<file path="src/rtl/icache_resp_buffer.sv">
`default_nettype none
// ============================================================================
// Module      : icache_resp_buffer
// Description : In-order response FIFO between the icache data array and fetch,
//               with read-credit return, flush draining and sticky error flags.
// Revision    : 1.0 - initial release
// ============================================================================
module icache_resp_buffer #(
    parameter int DATA_W  = 256,
    parameter int TXNID_W = 4,
    parameter int DEPTH   = 4,
    parameter int CNT_W   = $clog2(DEPTH + 1)
) (
    input  logic               clk,
    input  logic               rst_n,
    input  logic               rd_issue,
    output logic               rd_allow,
    input  logic               in_vld,
    input  logic [DATA_W-1:0]  in_data,
    input  logic [TXNID_W-1:0] in_txnid,
    output logic               out_vld,
    input  logic               out_rdy,
    output logic [DATA_W-1:0]  out_data,
    output logic [TXNID_W-1:0] out_txnid,
    input  logic               flush,
    output logic [CNT_W-1:0]   occupancy,
    output logic               err_ovf,
    output logic               err_unexp
);

    localparam int                 PTR_W   = $clog2(DEPTH);
    localparam logic [CNT_W-1:0]   DEPTH_C = CNT_W'(DEPTH);
    localparam logic [CNT_W-1:0]   CNT_MAX = {CNT_W{1'b1}};
    localparam logic [CNT_W:0]     ONE_X   = (CNT_W + 1)'(1);
    localparam logic [CNT_W:0]     DEPTH_X = (CNT_W + 1)'(DEPTH);

    logic [DATA_W-1:0]  mem_data_q [DEPTH];
    logic [TXNID_W-1:0] mem_id_q   [DEPTH];

    logic [PTR_W-1:0] wr_ptr_q, wr_ptr_d;
    logic [PTR_W-1:0] rd_ptr_q, rd_ptr_d;
    logic [CNT_W-1:0] count_q, count_d;
    logic [CNT_W-1:0] inflight_q, inflight_d;
    logic [CNT_W-1:0] drop_cnt_q, drop_cnt_d;
    logic             err_ovf_q, err_ovf_d;
    logic             err_unexp_q, err_unexp_d;

    logic             full;
    logic             do_pop;
    logic             push_req;
    logic             do_push;
    logic [CNT_W:0]   infl_sum;
    logic [CNT_W:0]   infl_net;
    logic [CNT_W:0]   credit_sum;

    always_comb begin
        full     = (count_q == DEPTH_C);
        do_pop   = (count_q != '0) && out_rdy;
        push_req = in_vld && !flush && (drop_cnt_q == '0);
        // A full buffer still takes the beat when the head leaves this cycle.
        do_push  = push_req && (!full || do_pop);

        infl_sum   = {1'b0, inflight_q} + (CNT_W + 1)'(rd_issue);
        infl_net   = (in_vld && (infl_sum != '0)) ? (infl_sum - ONE_X) : infl_sum;
        inflight_d = infl_net[CNT_W] ? CNT_MAX : infl_net[CNT_W-1:0];

        wr_ptr_d   = wr_ptr_q + PTR_W'(do_push);
        rd_ptr_d   = rd_ptr_q + PTR_W'(do_pop);
        count_d    = count_q + CNT_W'(do_push) - CNT_W'(do_pop);
        drop_cnt_d = drop_cnt_q;
        if (in_vld && (drop_cnt_q != '0)) begin
            drop_cnt_d = drop_cnt_q - CNT_W'(1);
        end

        // Every read still outstanding after the flush cycle must be discarded.
        if (flush) begin
            wr_ptr_d   = '0;
            rd_ptr_d   = '0;
            count_d    = '0;
            drop_cnt_d = inflight_d;
        end

        err_ovf_d   = err_ovf_q   | (push_req && full && !do_pop);
        err_unexp_d = err_unexp_q | (in_vld && (inflight_q == '0) && !rd_issue);

        credit_sum = {1'b0, count_q} + {1'b0, inflight_q};
    end

    always_ff @(posedge clk or negedge rst_n) begin
        if (!rst_n) begin
            wr_ptr_q    <= '0;
            rd_ptr_q    <= '0;
            count_q     <= '0;
            inflight_q  <= '0;
            drop_cnt_q  <= '0;
            err_ovf_q   <= 1'b0;
            err_unexp_q <= 1'b0;
        end else begin
            wr_ptr_q    <= wr_ptr_d;
            rd_ptr_q    <= rd_ptr_d;
            count_q     <= count_d;
            inflight_q  <= inflight_d;
            drop_cnt_q  <= drop_cnt_d;
            err_ovf_q   <= err_ovf_d;
            err_unexp_q <= err_unexp_d;
        end
    end

    // Storage carries no reset; contents are only observed while out_vld is high.
    always_ff @(posedge clk) begin
        if (do_push) begin
            mem_data_q[wr_ptr_q] <= in_data;
            mem_id_q[wr_ptr_q]   <= in_txnid;
        end
    end

    assign rd_allow  = (credit_sum < DEPTH_X);
    assign out_vld   = (count_q != '0);
    assign out_data  = mem_data_q[rd_ptr_q];
    assign out_txnid = mem_id_q[rd_ptr_q];
    assign occupancy = count_q;
    assign err_ovf   = err_ovf_q;
    assign err_unexp = err_unexp_q;

endmodule
`default_nettype wire

</file>
<file path="config.mk">
export PLATFORM = asap7
export DESIGN_NAME = icache_resp_buffer
export DESIGN_NICKNAME = d
export VERILOG_FILES = /design/src/rtl/icache_resp_buffer.sv
export SDC_FILE = /design/constraint.sdc
export NUM_CORES = 1
export LEC_CHECK = 0
export BUFFER_PORTS_ARGS = -buffer_cell BUFx2_ASAP7_75t_R
export CAP_MARGIN = 20
export CORE_MARGIN = 1.2
export CORE_UTILIZATION = 60
export CORNER = TC
export CTS_BUF_LIST = BUFx8_ASAP7_75t_R
export DETAILED_ROUTE_END_ITERATION = 12
export PLACE_DENSITY = 0.82
export SLEW_MARGIN = 20
export SYNTH_ARGS = -nofsm -noshare
export SYNTH_HDL_FRONTEND = slang
export SYNTH_SLANG_ARGS = --single-unit
</file>
<file path="constraint.sdc">
# times in ps, capacitances in fF
create_clock -name clk -period 360 [get_ports clk]
set_input_delay 54 -clock clk [delete_from_list [all_inputs] [get_ports clk]]
set_output_delay 54 -clock clk [all_outputs]
set_load 1 [all_outputs]
</file>
==> results of run 1 <==
[synthesized netlist by cell type (all sizes together)]
library cell,count,area share (%)
OR3,6,0.074
OA31,1,0.031
AOI211,1,0.025
AND2,10,0.14
OAI21,5,0.083
DFFASRHQN,15,0.81
OA211,265,4.4
AO21,1564,19
INV,538,3.3
XNOR2,4,0.091
AND3,526,6.5
AO31,1,0.033
NOR2,263,3.3
TIEHI,1,0.0062
MAJ,1,0.019
OA21,7,0.10
BUF,522,6.5
OR2,6,0.074
FA,1,0.029
NAND2,269,3.4
AOI21,524,8.7
DFFHQN,1040,43
AND4,2,0.029
[metal layers]
layer / track usage, % / part of all wire, % / wire [um] / vias to the layer above
M1: - / - / - / 21000
M3: 32.2 / 49 / 8950 / 5366
M2: 36.5 / 31 / 5680 / 30300
M5: 3.48 / 3.2 / 588 / 3
M4: 4.30 / 17 / 3180 / 589
M7: 0 / 0 / 0 / -
M6: 0 / 0.0054 / 1 / 2
[logic make-up after synthesis]
group	after synthesis	synth area share, %
adders and majority gates	2	0.0475
and+or+nand+nor	1082	13.5
DFF	1055	43.8
other	1	0.00620
xor gates and xnor gates	4	0.0909
buffers and inverters	1060	9.82
AOI/OAI and AO/OA	2368	32.8
[through the flow]
step                cells  TNS [ps]  utilization [%]  instance area (um2)  setup WS [ps]
global route         7028    -18927             71.8                  836          -82.1
global placement     6096         0             62.9                  733           23.4
CTS                  7007    -15333             71.3                  830          -64.9
finish               7028    -15624             71.8                  836          -63.6
floorplan            5586         0                -                  706           38.7
detailed placement   6096         0             62.9                  733           20.7
[sequential cells by signal, indices dropped and copies added (netlist names)]
| name | flops |
|---|---|
| wr_ptr_q | 2 |
| mem_id_q | 16 |
| inflight_q | 3 |
| rd_ptr_q | 2 |
| mem_data_q | 1024 |
| drop_cnt_q | 3 |
| occupancy | 3 |
| err_unexp | 1 |
| err_ovf | 1 |
[path summary, 6_finish.rpt]
path / slack (ps) / endpoint / start
setup / recovery: -64 / out_data[108] / rd_ptr_q[0]
hold / removal: 11 / mem_data_q[3][2] / in_data[2]
setup reg to reg: -39 / mem_data_q[2][22] / drop_cnt_q[0]
hold reg to reg: 59 / err_ovf / err_ovf
max in group asynchronous: 312 / wr_ptr_q[1] / rst_n
min in group asynchronous: 19 / occupancy[0] / rst_n
[power by group through the flow]
stage	Clock, W	Combinational, W	Sequential, W
global placement	0	0.00344	0.00436
global route	0.00286	0.00414	0.00426
detailed placement	0	0.00345	0.00436
CTS	0.00274	0.00390	0.00425
floorplan	0	0.00238	0.00435
finish	0.00275	0.00399	0.00425
[critical path: stages, from the launching register on]
cell and delay, ps:
DFFASRHQNx1 56, BUFx3 31, BUFx16f 33, BUFx12f 46, AO21x1 32, BUFx3 22
[layout make-up]
cell class / count / area (um2) / area share, %
timing repair inverter: 1 / 0.0583 / 0.00698
tap: 316 / 9.21 / 1.10
multi-input combinational: 3456 / 328 / 39.3
inverter: 538 / 23.8 / 2.85
clock buffer: 157 / 27.5 / 3.29
timing repair buffer: 1431 / 134 / 16.0
clock inverter: 59 / 3.25 / 0.389
sequential: 1055 / 309 / 37.0
tie: 15 / 0.656 / 0.0785
[cell usage in the layout (no fill, tap or decap), drive strengths merged]
cell type  count
DFFASRHQN     15
AOI211         1
XNOR2          4
NAND2        269
FA             1
BUF         1588
DFFHQN      1040
AO21        1564
AND4           2
AO31           1
OR2            6
AOI21        524
AND2          10
OAI21          5
AND3         526
OA21           7
TIEHI         15
INV          596
NOR2         263
OA211        265
MAJ            1
OA31           1
OR3            6
CKINVDC        2
[timing repair]
action | in CTS | in global routing
setup endpoints to repair | 260 | 343
gates cloned | 56 | 16
hold buffers | 626 | 0
hold endpoints to repair | 1064 | 0
setup buffers | 13 | 5
pin swaps | 8 | 4
resized for setup | 239 | 74
==> reports/summary.txt, run 1 <==
clock root cell: BUFx8
CTS tree: built
total power draw: 0.0110 W
RSZ-0062 raised after global routing: true
internal power: 0.00783 W
largest net degree at the start of global routing: 120
DR WL/cell: 2.62 um
maximum vdd drop: 4800 uV
ANT cells: 0
global-route wire length before repair: 27700 um
count of final setup violators: 370
Setup CP Type: reg -> out
Die W: 36.7 um
Hold Path Stages: 4
Netlist Area Pre-Place: 705 um2
Slew Viols, Final: 0
power per standard cell area: 13200 nW/um2
Flop pwr share: 38.6%
via count: 57300
Total Nets Final: 6883
Worst Tran Pin Value: 294 ps
I/O pins: 533
Die Y: 36.7 um
Area growth, synth to finish: 18.5%
fill cell count: 4942
hpwl dp: 10300 um
critical path endpoint category: primary output
failing checks: setup timing
Post-Synthesis Cells: 5572
Initial Utilization: 60.6%
Worst EP required: 306 ps
IO Port Bufs: 532
Die ar.: 1350 um2
Comb pwr share: 36.3%
clock latency on the worst-skew pair: 104 ps
Worst slew margin: 8.27%
Max Cap Viol: 0
hold slack: 10.5 ps
Tmin final: 424 ps
HP Class: in -> reg
number of global-route vias before repair: 51400
outcome: finished with violations
final hold vios: 0
max frequency: 2360 MHz
drt total wl: 18400 um
First-pass DRT Iterations: 5
Synthesis Warnings: 1
final setup margin: -63.6 ps
Synth cell types: 30
R2R depth: 6
Max clock buf depth: 3
Seq/Total Area, Yosys: 43.8%
#FFs+latches synth: 1055
clk_skew: 9.46 ps
Post-DRT Antenna Nets: 0
P_leak: 878 nW
H-tree Lvls: 3
initial drt markers: 1527
layout cell share with drive strength beyond 1: 29.2%
period utilisation layout: 118%
CP startpoint kind: flop
drc violations: 0
synthesized area per cell: 0.127 um2
Max FO, Critical Path: 77
CORE AREA: 1160 um2
Psw: 0.00317 W
GRT overflow: 0
CTS Buf Count: 118
Final Wtd Congestion: 0.571
Placement Rows: 126
Switching Fraction: 28.8%
Clock Sinks: 1055
Worst EP arrival: 370 ps
Clk network pwr share: 25.0%
clock slew seen by the registers of the worst setup and hold paths: 16 ps
vias per cell: 8.15
GRT Overall Usage: 15.7%
Power figures use the tool's default switching activity.
==> run 2: changes to the inputs <==
--- a/config.mk
+++ b/config.mk
@@ -5,14 +5,15 @@
 export SDC_FILE = /design/constraint.sdc
 export NUM_CORES = 1
 export LEC_CHECK = 0
-export BUFFER_PORTS_ARGS = -buffer_cell BUFx2_ASAP7_75t_R
 export CAP_MARGIN = 20
 export CORE_MARGIN = 1.2
 export CORE_UTILIZATION = 60
 export CORNER = TC
 export CTS_BUF_LIST = BUFx8_ASAP7_75t_R
 export DETAILED_ROUTE_END_ITERATION = 12
-export PLACE_DENSITY = 0.82
+export DONT_BUFFER_PORTS = 1
+export GPL_TIMING_DRIVEN = 0
+export PLACE_DENSITY = 0.78
 export SLEW_MARGIN = 20
 export SYNTH_ARGS = -nofsm -noshare
 export SYNTH_HDL_FRONTEND = slang
==> constraint.sdc (replaced) <==
# times in ps, capacitances in fF
create_clock -name clk -period 500 [get_ports clk]
set_input_delay 75 -clock clk [delete_from_list [all_inputs] [get_ports clk]]
set_output_delay 75 -clock clk [all_outputs]
set_load 1 [all_outputs]
==> reports/summary.txt, run 2 (same netlist as run 1, synthesis figures left out) <==
outcome: finished clean (was finished with violations)
clk_skew: 9.24 ps (was 9.46 ps)
period utilisation layout: 95.5%
most common cell after layout, fill and taps aside: AO21x1 (unchanged)
CTS Buf Count: 130 (was 118)
maximum vdd drop: 3110 uV (was 4800 uV)
Comb pwr share: 30.7% (was 36.3%)
delay-heaviest family, CP: buffers and inverters (unchanged)
Switching Fraction: 29.6% (was 28.8%)
slowest CP cell: DFFASRHQNx1 (unchanged)
max frequency: 2090 MHz
Area growth, synth to finish: 13.9% (was 18.5%)
GRT Overall Usage: 16.2% (was 15.7%)
IO Port Bufs: 0 (was 532)
most frequent cells in the layout: 1528 x AO21x1, 1129 x BUFx2, 1040 x DFFHQNx1 (was 1524 x AO21x1, 1045 x BUFx2, 1040 x DFFHQNx1)
Worst EP required: 425 ps (was 306 ps)
CORE AREA: 1160 um2 (unchanged)
Psw: 0.00216 W (was 0.00317 W)
power per standard cell area: 9070 nW/um2 (was 13200 nW/um2)
hold slack: 10.5 ps (about the same)
First-pass DRT Iterations: 4 (was 5)
drc violations: 0 (unchanged)
global-route wire length before repair: 27800 um (was 27700 um)
Post-DRT Antenna Nets: 0 (unchanged)
drt total wl: 18800 um (was 18400 um)
Worst Tran Pin Value: 113 ps (was 294 ps)
wire length on M4: 2690 um (was 3180 um)
DR WL/cell: 2.73 um (was 2.62 um)
P_leak: 824 nW (was 878 nW)
post-CTS setup buffer count: 0 (was 13)
Total Nets Final: 6776 (was 6883)
clock latency on the worst-skew pair: 107 ps (was 104 ps)
final hold vios: 0 (unchanged)
Max Cap Viol: 0 (unchanged)
internal power: 0.00513 W (was 0.00783 W)
Clock Sinks: 1055 (unchanged)
Initial Utilization: 60.6% (unchanged)
GRT overflow: 0 (unchanged)
number of global-route vias before repair: 49700 (was 51400)
M2 WL: 6290 um (was 5680 um)
worst path cell trace: BUFx2 -> BUFx2 -> BUFx2 -> NAND2x1 -> OA211x2 -> AO21x1 (was BUFx3 -> BUFx16f -> BUFx12f -> AO21x1 -> BUFx3)
peak per-stage delay on the critical path: 63 ps (was 56 ps)
Placement Rows: 126 (unchanged)
CTS tree: built (unchanged)
RSZ-0062 raised after global routing: false (was true)
M3 wire length: 9160 um (was 8950 um)
Die W: 36.7 um (unchanged)
via count: 56000 (was 57300)
clock root cell: BUFx8 (unchanged)
Max clock buf depth: 3 (unchanged)
hpwl dp: 13000 um (was 10300 um)
Worst EP arrival: 403 ps (was 370 ps)
Setup CP Type: reg -> out (unchanged)
Worst slew margin: 64.7% (was 8.27%)
critical path endpoint category: primary output (unchanged)
total negative slack: 0 ps (was -15624 ps)
Tmin final: 478 ps
H-tree Lvls: 4 (was 3)
Top Registers: mem_data_q: 1024 flops, mem_id_q: 16 flops (unchanged)
Final Wtd Congestion: 0.620 (was 0.571)
Flop pwr share: 42.0% (was 38.6%)
Most common cell on crit path: BUFx2 (was BUFx3)
HP Class: in -> reg (unchanged)
Max FO, Critical Path: 10 (was 77)
I/O pins: 533 (unchanged)
worst slack at placement: 74.5 ps (was 20.7 ps)
count of final setup violators: 0 (was 370)
layout cell share with drive strength beyond 1: 27.5% (was 29.2%)
Reg with most FFs: mem_data_q (unchanged)
WP buf/inv: 3 (was 4)
Die Y: 36.7 um (unchanged)
Slew Viols, Final: 0 (unchanged)
vias per cell: 8.11 (was 8.15)
final setup margin: 22.5 ps (was -63.6 ps)
Clk network pwr share: 27.4% (was 25.0%)
Worst R2R Setup Slack: 123 ps (was -39 ps)
clock slew seen by the registers of the worst setup and hold paths: 15 ps (was 16 ps)
ANT cells: 0 (unchanged)
initial drt markers: 1310 (was 1527)
Largest register FFs: 1024 (unchanged)
largest net degree at the start of global routing: 17 (was 120)
Die ar.: 1350 um2 (unchanged)
CP startpoint kind: flop (unchanged)
run 2: changes by cell type in the layout (fill, tap and decap cells not counted), sizes merged:
cell	previous run	this run
INV	596	592
CKINVDC	2	0
BUF	1588	1473
run 2: power groups by stage:
stage	Combinational, W	Clock (W)	Sequential [W]
6_report	0.00223	0.00200	0.00306
2_1_floorplan	0.00172	0	0.00313
3_5_place_dp	0.00208	0	0.00314
5_1_grt	0.00232	0.00207	0.00307
3_3_place_gp	0.00207	0	0.00314
4_1_cts	0.00222	0.00198	0.00306
run 2: metal layers:
layer | GRT usage (%) | share of wire (%) | up-vias
M1 | - | - | 20800
M2 | 36.4 | 33 | 30000
M3 | 33.5 | 49 | 4568
M4 | 5.36 | 14 | 670
M5 | 3.89 | 3.7 | 12
M6 | 0.0183 | 0.032 | 2
M7 | 0 | 0.0053 | -
run 2: final cells by class:
type                    count  area, um2
flip-flops and latches   1055        309
plain buffers             522       46.1
inverters                 538       23.6
tie cells                  15      0.656
repair buffers            791       57.7
clock buffers             160       28.0
multi-input cells        3456        327
fillers                  5910        361
well taps                 316       9.21
clock inverters            54       2.51
run 2: per-stage QoR:
stage	power (W)	utilization, %	area, um2	cells
after CTS	0.00726	69.0	804	6907
after global placement	0.00521	61.4	715	5902
after global routing	0.00745	69.0	804	6907
after detailed placement	0.00522	61.4	715	5902
final	0.00729	69.0	804	6907
after floorplan	0.00484	-	706	5586
run 2: worst reg2reg max path, stage by stage (launching register included):
cell         delay (ps)
DFFASRHQNx1          79
AND4x1               38
OA211x2              42
BUFx6f               21
NAND2x2              31
BUFx2                65
BUFx2                57
AO21x1               28
run 2: worst paths after layout:
path	startpoint	to	depth (start not counted)
max	rd_ptr_q[1]	out_data[167]	6
min	out_rdy	rd_ptr_q[0]	3
max reg2reg	drop_cnt_q[0]	mem_data_q[3][163]	7
min reg2reg	err_ovf	err_ovf	1
max in group asynchronous	rst_n	rd_ptr_q[1]	4
min in group asynchronous	rst_n	err_unexp	4
run 2: what timing repair did:
item	CTS	global route
setup endpoints to repair	199	71
hold buffers	791	0
gates resized for setup	21	6
hold endpoints to repair	1065	0
